==> src/rtl/rx_buf_pkg.sv <==
// rx_buf_pkg
// Shared definitions for the receive-chain symbol buffer: FSM state encoding,
// symbol-counter width and the default RAM geometry used by both the buffer
// controller and the ASPRAM instance in the parent.
package rx_buf_pkg;

    // Default RAM geometry, shared with the ASPRAM instance
    localparam int unsigned DATA_WIDTH_DEF = 64;
    localparam int unsigned ADDR_WIDTH_DEF = 5;
    localparam int unsigned RAM_DEPTH_DEF  = 32;

    // Completed-block counter width
    localparam int unsigned SYM_CNT_W = 8;

    // Controller FSM encoding
    localparam logic [0:0] ST_FILL  = 1'b0;
    localparam logic [0:0] ST_DRAIN = 1'b1;

endpackage

==> src/rtl/rx_sym_buf_ctrl.sv <==
// rx_sym_buf_ctrl
// Write-then-read sequencer for a single-port asynchronous-read RAM. A block of
// BLOCK_LEN words is accepted from the upstream stream into addresses
// 0..BLOCK_LEN-1, then drained in address order to the downstream stream.
// Fill and drain alternate so the single RAM port is never contended.
//
// Ports:
//   iClk, iRst        clock (rising edge), asynchronous active-high reset
//   iFlush            synchronous abort, discards the current block
//   iIn_*/oIn_Ready   upstream valid/ready stream
//   oOut_*/iOut_Ready downstream valid/ready stream, oOut_Last on final word
//   oSym_Cnt          completed-block count, wraps
//   oRam_*/iRam_Data  RAM port (write/read enables, address, write data,
//                     asynchronous read data)
module rx_sym_buf_ctrl
    import rx_buf_pkg::*;
#(
    parameter int unsigned DATA_WIDTH = DATA_WIDTH_DEF,
    parameter int unsigned ADDR_WIDTH = ADDR_WIDTH_DEF,
    parameter int unsigned RAM_DEPTH  = RAM_DEPTH_DEF,
    parameter int unsigned BLOCK_LEN  = RAM_DEPTH_DEF
) (
    input  logic                  iClk,
    input  logic                  iRst,
    input  logic                  iFlush,
    input  logic                  iIn_Valid,
    output logic                  oIn_Ready,
    input  logic [DATA_WIDTH-1:0] iIn_Data,
    output logic                  oOut_Valid,
    input  logic                  iOut_Ready,
    output logic [DATA_WIDTH-1:0] oOut_Data,
    output logic                  oOut_Last,
    output logic [SYM_CNT_W-1:0]  oSym_Cnt,
    output logic                  oRam_W_EN,
    output logic                  oRam_R_EN,
    output logic [ADDR_WIDTH-1:0] oRam_Addr,
    output logic [DATA_WIDTH-1:0] oRam_Data,
    input  logic [DATA_WIDTH-1:0] iRam_Data
);

    // Elaboration-time sanity check on the block geometry
    if (BLOCK_LEN < 1 || BLOCK_LEN > RAM_DEPTH || RAM_DEPTH > (2 ** ADDR_WIDTH)) begin : gBadGeom
        $error("rx_sym_buf_ctrl: illegal BLOCK_LEN/RAM_DEPTH/ADDR_WIDTH combination");
    end

    localparam logic [ADDR_WIDTH-1:0] LAST_ADDR = ADDR_WIDTH'(BLOCK_LEN - 1);

    logic [0:0]           stateQ, stateD;
    logic [ADDR_WIDTH-1:0] addrQ, addrD;
    logic [SYM_CNT_W-1:0] symCntQ, symCntD;

    logic isFill;
    logic atLast;

    assign isFill = (stateQ == ST_FILL);
    assign atLast = (addrQ == LAST_ADDR);

    always_comb begin
        stateD  = stateQ;
        addrD   = addrQ;
        symCntD = symCntQ;
        if (iFlush) begin
            // Abort overrides any handshake in the same cycle
            stateD = ST_FILL;
            addrD  = '0;
        end else if (isFill) begin
            if (iIn_Valid) begin
                if (atLast) begin
                    addrD  = '0;
                    stateD = ST_DRAIN;
                end else begin
                    addrD = addrQ + ADDR_WIDTH'(1);
                end
            end
        end else begin
            if (iOut_Ready) begin
                if (atLast) begin
                    addrD   = '0;
                    stateD  = ST_FILL;
                    symCntD = symCntQ + SYM_CNT_W'(1);
                end else begin
                    addrD = addrQ + ADDR_WIDTH'(1);
                end
            end
        end
    end

    always_ff @(posedge iClk or posedge iRst) begin
        if (iRst) begin
            stateQ  <= ST_FILL;
            addrQ   <= '0;
            symCntQ <= '0;
        end else begin
            stateQ  <= stateD;
            addrQ   <= addrD;
            symCntQ <= symCntD;
        end
    end

    assign oIn_Ready  = isFill;
    assign oOut_Valid = ~isFill;
    // Read data passes straight through the RAM's asynchronous read port
    assign oOut_Data  = isFill ? '0 : iRam_Data;
    assign oOut_Last  = ~isFill & atLast;
    assign oSym_Cnt   = symCntQ;
    assign oRam_W_EN  = isFill & iIn_Valid & ~iFlush;
    assign oRam_R_EN  = ~isFill;
    assign oRam_Addr  = addrQ;
    assign oRam_Data  = iIn_Data;

endmodule

==> config.mk <==
export PLATFORM = ihp-sg13g2
export DESIGN_NAME = rx_sym_buf_ctrl
export DESIGN_NICKNAME = d
export VERILOG_FILES = /design/src/rtl/rx_buf_pkg.sv /design/src/rtl/rx_sym_buf_ctrl.sv
export SDC_FILE = /design/constraint.sdc
export NUM_CORES = 1
export LEC_CHECK = 0
export BUFFER_PORTS_ARGS = -buffer_cell sg13g2_buf_4
export CAP_MARGIN = 10
export CORE_AREA = 20 20 111 114
export CTS_BUF_LIST = sg13g2_buf_16
export CTS_CLUSTER_SIZE = 7
export DETAILED_ROUTE_END_ITERATION = 8
export DIE_AREA = 0 0 131 134
export GPL_TIMING_DRIVEN = 0
export PLACE_DENSITY = 0.86
export SETUP_SLACK_MARGIN = 0.1
export SKIP_CTS_REPAIR_TIMING = 1
export SYNTH_ARGS = -nofsm -noshare
export SYNTH_HDL_FRONTEND = slang
export SYNTH_SLANG_ARGS = --single-unit
==> constraint.sdc <==
create_clock -name iClk -period 1.23 [get_ports iClk]
set_clock_uncertainty 0.1 [all_clocks]
set_input_delay 0 -clock iClk [delete_from_list [all_inputs] [get_ports iClk]]
set_output_delay 0 -clock iClk [all_outputs]
set_load 0.005 [all_outputs]
==> results.json, run 1 <==
{
  "outcome": "complete, no violations",
  "clock_latency_ns": 0.12,
  "cp-end-kind": "register",
  "clock-sinks": 14,
  "p_sw_mw": 0.2170,
  "cp_max_fo": 8,
  "synth_seq_cells": 14,
  "fin_cells": 432,
  "fillers": 405,
  "max_stage_delay_ns": 0.21,
  "drv_fanout": 0,
  "clk_pin_slew_ns": 0.02,
  "fp.dieW_um": 131,
  "worst_hold_slack_ns": 0.02051,
  "antennaDiodeCount": 0,
  "synthCells": 195,
  "final_cell_area_um2": 5782,
  "syn_nets": 328,
  "peakVddDrop_mv": 5.521,
  "setup_violations": 0,
  "dp_hpwl_um": 12500,
  "pwr-share-seq_pct": 43.6,
  "core_area_um2": 8230,
  "grtUsageTotal_pct": 9.641,
  "cts_tree": "done",
  "final_max_slew_viol_count": 0,
  "dp_worst_setup_slack_ns": -0.01987,
  "cts.htree.levels": 1,
  "fin_crit_ns": 1.189,
  "nNetsFinal": 566,
  "first_global_vias": 1849,
  "synth_area_um2": 2306,
  "antenna_found_initial": 0,
  "p_comb_share_pct": 23.2,
  "finalSetupTns_ns": 0,
  "avgSynthCellArea_um2": 11.83,
  "cp.arrival_ns": 1.09,
  "slew_headroom_pct": 91.52,
  "p_int_mw": 1.229,
  "cts-root-buf": "buf_16",
  "criticalPathCategory": "reg2reg",
  "max_freq_mhz": 841.4,
  "final_common_cell": "buf_4",
  "power_density_nw_per_um2": 250.1,
  "syn2layout_area_growth_pct": 150.7,
  "worst_hold_path_type": "in2out",
  "most-common-layout-cells": "buf_4, buf_1, and2_1, dfrbpq_1, xnor2_1",
  "switching_share_pct": 15.00,
  "crit_required_ns": 1.13,
  "placementRows": 24,
  "synth_cell_type_count": 19,
  "place_area_um2": 5479,
  "finalCritPeriodShare_pct": 96.63,
  "yosysSeqAreaShare_pct": 29.74,
  "placed_cells": 418,
  "multi_input_area_um2": 1047,
  "dr.pass1.iters": 4,
  "die_height_um": 134,
  "routedWlPerCell_um": 31.08,
  "vias_per_cell": 4.336,
  "ant_nets": 0,
  "grt_max_degree": 9,
  "port_buffers": 214,
  "worstPathCellList": "and4_2, and4_1, buf_8, nand4_1, xnor2_1",
  "rsz0062_at_grt": "true",
  "critPathLaunchType": "register",
  "worst_slew_pin_slew_ns": 0.2125,
  "vias": 1873,
  "ys_warn_count": 1,
  "clock_path_buffers": 2,
  "clkPwrFrac_pct": 33.2,
  "gp_congestion": 0.6209,
  "grt_pass1_wl_um": 17660,
  "seq_area_um2": 694.9,
  "drt_wl_total_um": 13430,
  "cts_buffers": 3,
  "power_leakage_nw": 225.5,
  "die_area_um2": 17550,
  "drive_above_1_share_pct": 54.17,
  "cap_violations": 0,
  "timing_hold_violations_final": 0,
  "n_tap_cell": 0,
  "drc": 0,
  "slowest_stage": "and4_2",
  "initial_core_util_pct": 28.02,
  "overflow": 0,
  "finalWorstSetupSlack_ns": 0.04149,
  "detail_route.iter0.violations": 84,
  "pin_count": 279
}
==> critical path, delay by kind of cell, from the launching register on <==
family,cells,cell delay [ns]
XOR/XNOR,1,0.13
buffers and inverters,1,0.10
flip-flops,1,0.19
AND/OR/NAND/NOR,3,0.54
==> layer usage <==
layer   GRT usage [%]  share of wire, %  vias to the layer above  routed length, um
Metal5              0                 0                        -                  0
Metal4              0              0.87                        0                117
Metal3          13.06                37                       16               4976
Metal2          27.63                62                      835               8334
Metal1              -                 -                     1022                  -
==> sequential cells by signal (all words and copies together) (netlist names) <==
register and cells:
oRam_Addr 5, stateQ 1, oSym_Cnt 8
==> cells in the mapped netlist <==
library cell,number,area share [%]
a21o_1,1,0.55
and4_1,2,1.3
dfrbpq_1,14,30
nor3_1,1,0.39
nand4_1,4,1.9
and2_1,65,26
buf_4,1,0.63
nand2_1,4,1.3
buf_8,1,1.0
and4_2,1,0.71
xor2_1,5,3.1
mux2_1,1,0.79
inv_1,3,0.71
and3_1,2,1.1
buf_1,72,23
nor2_1,5,1.6
xnor2_1,8,5.0
nand3_1,4,1.6
nor2b_1,1,0.39
==> cell families after synthesis <==
group	Yosys count	synth area share [%]
AO/OA/AOI/OAI	1	0.5507
XOR/XNOR	13	8.183
buffers and inverters	77	25.02
flip-flops	14	29.74
multiplexers	1	0.7868
AND/OR/NAND/NOR	89	35.72
==> per-stage QoR <==
step,power [mW],utilization (%)
finish,1.446,70.26
global route,1.485,70.26
CTS,1.443,68.30
detailed placement,0.9622,66.58
global placement,0.9535,65.78
floorplan,0.6976,-
==> area by class of cell <==
cell class / count / share of cell area [%]
buffer: 74 / 9.947
inverter: 3 / 0.2824
timing repair buffer: 233 / 57.20
clock inverter: 1 / 0.09413
sequential: 14 / 12.02
clock buffer: 3 / 2.353
multi-input combinational: 104 / 18.10
==> path summary, 6_finish.rpt <==
path / slack (ns) / start / cells past startpoint / end
max in group asynchronous: 0.78 / iRst / 3 / oSym_Cnt[4]
worst max-delay path: 0.04 / oRam_Addr[0] / 5 / oSym_Cnt[6]
worst min register to register: 0.18 / oSym_Cnt[7] / 1 / oSym_Cnt[7]
min in group asynchronous: 0.18 / iRst / 3 / oRam_Addr[3]
worst max register to register: 0.04 / oRam_Addr[0] / 5 / oSym_Cnt[6]
worst min-delay path: 0.02 / iIn_Data[22] / 2 / oRam_Data[22]
==> power by group through the flow <==
| stage | sequential (mW) | clock (mW) | combinational (mW) |
|---|---|---|---|
| after CTS | 0.632 | 0.485 | 0.326 |
| after global placement | 0.636 | 0 | 0.317 |
| after global routing | 0.631 | 0.499 | 0.356 |
| after detailed placement | 0.637 | 0 | 0.326 |
| final | 0.631 | 0.479 | 0.336 |
| after floorplan | 0.635 | 0 | 0.0625 |
Note: power is estimated with default switching activity, not from simulation.
==> run 2, diff against run 1 <==
==> constraint.sdc (replaced) <==
create_clock -name iClk -period 1.23 [get_ports iClk]
set_clock_uncertainty 0.1 [all_clocks]
set_input_delay 0 -clock iClk [delete_from_list [all_inputs] [get_ports iClk]]
set_output_delay 0 -clock iClk [all_outputs]
set_load 0.01 [all_outputs]
==> results.json, run 2 (synthesized netlist as in run 1, its figures left out) <==
{
  "outcome": "complete, no violations",
  "critPathLaunchType": "register",
  "drive_above_1_share_pct": 53.94,
  "crit_required_ns": 1.13,
  "port_buffers": 214,
  "cp_max_fo": 8,
  "dp_hpwl_um": 12610,
  "clk_pin_slew_ns": 0.02,
  "dr.pass1.iters": 4,
  "power_leakage_nw": 230.3,
  "vias": 1934,
  "antenna_found_initial": 0,
  "grt_max_degree": 9,
  "placementRows": 24,
  "grtUsageTotal_pct": 9.862,
  "fin_crit_ns": 1.173,
  "gp_congestion": 0.6106,
  "worstRegToRegCells": 5,
  "fp.dieW_um": 131,
  "pwr-share-seq_pct": 42.6,
  "vias_per_cell": 4.477,
  "cts.htree.levels": 1,
  "finalCritPeriodShare_pct": 95.38,
  "cap_violations": 0,
  "worst_slew_pin_slew_ns": 0.2073,
  "fillers": 390,
  "setup_violations": 0,
  "pin_count": 279,
  "routedWlPerCell_um": 31.86,
  "cts-root-buf": "buf_16",
  "ant_nets": 0,
  "clock_path_buffers": 2,
  "peakVddDrop_mv": 5.233,
  "switching_share_pct": 16.72,
  "core_area_um2": 8230,
  "largest_register_ffs": 8,
  "first_global_vias": 1915,
  "detail_route.iter0.violations": 59,
  "criticalPathCategory": "reg2reg",
  "worst_hold_path_type": "in2out",
  "final_cell_area_um2": 5775,
  "rsz0062_at_grt": "true",
  "drv_fanout": 0,
  "cts_buffers": 3,
  "slew_headroom_pct": 91.73,
  "p_comb_share_pct": 24.7,
  "die_area_um2": 17550,
  "final_max_slew_viol_count": 0,
  "overflow": 0,
  "power_density_nw_per_um2": 256.0,
  "grt_pass1_wl_um": 18020,
  "nNetsFinal": 566,
  "cts_tree": "done",
  "fin_util_pct": 70.17,
  "most-common-layout-cells": "buf_4, buf_1, and2_1, dfrbpq_1, xnor2_1",
  "p_int_mw": 1.231,
  "clkPwrFrac_pct": 32.7,
  "p_sw_mw": 0.2472,
  "cp.arrival_ns": 1.07,
  "die_height_um": 134,
  "final_common_cell": "buf_4",
  "antennaDiodeCount": 0,
  "timing_hold_violations_final": 0,
  "clock-sinks": 14,
  "syn2layout_area_growth_pct": 150.4,
  "drc": 0,
  "initial_core_util_pct": 28.02,
  "cp-end-kind": "register",
  "hold_depth": 2,
  "place_area_um2": 5490,
  "clock_latency_ns": 0.12,
  "max_freq_mhz": 852.4,
  "n_tap_cell": 0,
  "drt_wl_total_um": 13770
}
==> run 2: worst paths after layout <==
kind	from	end	slack, ns
worst max-delay path	oRam_Addr[0]	oSym_Cnt[3]	0.06
worst min-delay path	iIn_Data[22]	oRam_Data[22]	0.02
worst max register to register	oRam_Addr[0]	oSym_Cnt[3]	0.06
worst min register to register	oSym_Cnt[7]	oSym_Cnt[7]	0.19
max in group asynchronous	iRst	oSym_Cnt[6]	0.79
min in group asynchronous	iRst	oRam_Addr[1]	0.18
==> run 2: area by class of cell <==
cell class | count | area (um^2) | area share [%]
Timing Repair Buffer | 233 | 3302 | 57.18
Clock buffer | 3 | 136.1 | 2.356
Multi-Input combinational cell | 104 | 1047 | 18.13
Sequential cell | 14 | 694.9 | 12.03
Buffer | 74 | 573.4 | 9.928
Inverter | 3 | 16.33 | 0.2828
Clock inverter | 1 | 5.443 | 0.09425
==> run 2: stage by stage <==
step                      TNS (ns)  std cells  setup WS (ns)  hold WS, ns  power [mW]
after floorplan                  0        195         0.1047     -0.05551      0.7193
after detailed placement         0        418        0.03698      0.02538      0.9875
after global placement           0        409        0.07095      0.02474      0.9789
after CTS                   -1.965        422        -0.1098     -0.06793       1.471
after global routing             0        432        0.03074      0.02666       1.517
final                            0        432        0.05681      0.02477       1.478
==> run 2: critical path: stages, from the launching register on <==
cell and delay [ns]:
dfrbpq_2 0.19, and4_2 0.20, and4_1 0.19, buf_8 0.09
nand4_1 0.14, xnor2_1 0.13
==> run 2: metal layers <==
layer   vias up  global-route usage (%)  routed length [um]
Metal3       18                   12.92                4876
Metal2      892                   28.87                8809
Metal1     1024                       -                   -
Metal4        0                       0                  78
Metal5        -                       0                   0
==> run 2: power by group through the flow <==
| stage | sequential, mW | combinational, mW | clock, mW |
|---|---|---|---|
| 2_1_floorplan | 0.637 | 0.0821 | 0 |
| 3_3_place_gp | 0.637 | 0.341 | 0 |
| 3_5_place_dp | 0.637 | 0.350 | 0 |
| 4_1_cts | 0.633 | 0.351 | 0.486 |
| 5_1_grt | 0.630 | 0.385 | 0.503 |
| 6_report | 0.630 | 0.365 | 0.483 |
==> run 3, diff against run 2 <==
==> constraint.sdc (replaced) <==
create_clock -name iClk -period 1.23 [get_ports iClk]
set_clock_uncertainty 0.1 [all_clocks]
set_input_delay 0.246 -clock iClk [delete_from_list [all_inputs] [get_ports iClk]]
set_output_delay 0.246 -clock iClk [all_outputs]
set_load 0.01 [all_outputs]
==> results.json, run 3 (synthesized netlist as in run 1, its figures left out) <==
{
  "outcome": "complete, no violations",
  "vias": 1983,
  "cap_violations": 0,
  "placementRows": 24,
  "drive_above_1_share_pct": 54.69,
  "antenna_found_initial": 0,
  "gp_congestion": 0.6106,
  "criticalPathCategory": "reg2reg",
  "ant_nets": 0,
  "nNetsFinal": 571,
  "cp.arrival_ns": 1.11,
  "initial_core_util_pct": 28.02,
  "drc": 0,
  "fp.dieW_um": 131,
  "worst_hold_slack_ns": 0.1859,
  "final_cell_area_um2": 6243,
  "grtUsageTotal_pct": 9.862,
  "power_density_nw_per_um2": 236.8,
  "dr.pass1.iters": 4,
  "most-common-layout-cells": "buf_4, buf_1, and2_1, buf_8, buf_16",
  "p_total_mw": 1.478,
  "die_area_um2": 17550,
  "crit_required_ns": 1.13,
  "final_max_slew_viol_count": 0,
  "grt_pass1_wl_um": 18020,
  "rsz0062_at_grt": "true",
  "clock-sinks": 14,
  "drv_fanout": 0,
  "finalCritPeriodShare_pct": 98.78,
  "worst_hold_path_type": "in2reg",
  "peakVddDrop_mv": 5.247,
  "clk_pin_slew_ns": 0.02,
  "critPathLaunchType": "register",
  "fin_crit_ns": 1.215,
  "dp_worst_setup_slack_ns": -0.2041,
  "finalWorstSetupSlack_ns": 0.01496,
  "timing_hold_violations_final": 0,
  "fillers": 337,
  "cp-end-kind": "register",
  "first_global_vias": 1915,
  "worst_slew_pin_slew_ns": 0.2082,
  "routedWlPerCell_um": 32.80,
  "fin_util_pct": 75.86,
  "vias_per_cell": 4.538,
  "dp_hpwl_um": 12610,
  "cp_max_fo": 8,
  "clock_latency_ns": 0.12,
  "pin_count": 279,
  "grt_max_degree": 9,
  "place_area_um2": 5490,
  "max_freq_mhz": 823.0,
  "detail_route.iter0.violations": 85,
  "cts.htree.levels": 1,
  "drt_wl_total_um": 14330,
  "die_height_um": 134,
  "power_leakage_nw": 222.2,
  "setup_violations": 0,
  "syn2layout_area_growth_pct": 170.7,
  "largest_register_ffs": 8,
  "cts_buffers": 3,
  "n_tap_cell": 0,
  "core_area_um2": 8230,
  "overflow": 0,
  "final_common_cell": "buf_4",
  "port_buffers": 214,
  "antennaDiodeCount": 0,
  "clock_path_buffers": 2,
  "slew_headroom_pct": 91.70,
  "cts_tree": "done",
  "cts-root-buf": "buf_16"
}
run 3: metal layers:
layer	wire length [um]	vias to the layer above	share of wire, %	global-route usage, %
Metal1	-	1033	-	-
Metal2	9274	933	65	28.87
Metal3	5006	17	35	12.92
Metal4	52	0	0.36	0
Metal5	0	-	0	0
run 3: stage by stage:
stage	TNS, ns	std cells
6_report	0	437
5_1_grt	-0.01228	437
4_1_cts	-11.10	422
3_5_place_dp	-5.083	418
3_3_place_gp	-0.2392	409
2_1_floorplan	0	195
run 3: path summary, 6_finish.rpt:
path	start	to	slack, ns	cells after the start
min reg2reg	oSym_Cnt[7]	oSym_Cnt[7]	0.19	1
max in group asynchronous	iRst	oSym_Cnt[6]	0.54	3
max	stateQ	oSym_Cnt[3]	0.01	6
min in group asynchronous	iRst	oRam_Addr[1]	0.43	3
min	iFlush	oRam_Addr[2]	0.19	2
max reg2reg	stateQ	oSym_Cnt[3]	0.01	6
run 3: layout make-up:
type | count | area, um^2 | share of cell area (%)
repair buffers | 238 | 3649 | 58.44
multi-input cells | 104 | 1047 | 16.77
flip-flops and latches | 14 | 694.9 | 11.13
plain buffers | 74 | 694.9 | 11.13
clock buffers | 3 | 136.1 | 2.180
inverters | 3 | 16.33 | 0.2616
clock inverters | 1 | 5.443 | 0.08718
run 3: worst max-delay path: stages, from the launching register on:
cell and delay (ns):
dfrbpq_2 0.19, buf_8 0.08, nor2b_1 0.16, and4_1 0.19
buf_8 0.09, nand4_1 0.15, xnor2_1 0.13
run 3: power breakdown:
part	internal [mW]	switching [mW]	total, mW
Sequential	0.627	0.00273	0.630
Clock	0.358	0.126	0.484
Combinational	0.245	0.120	0.365
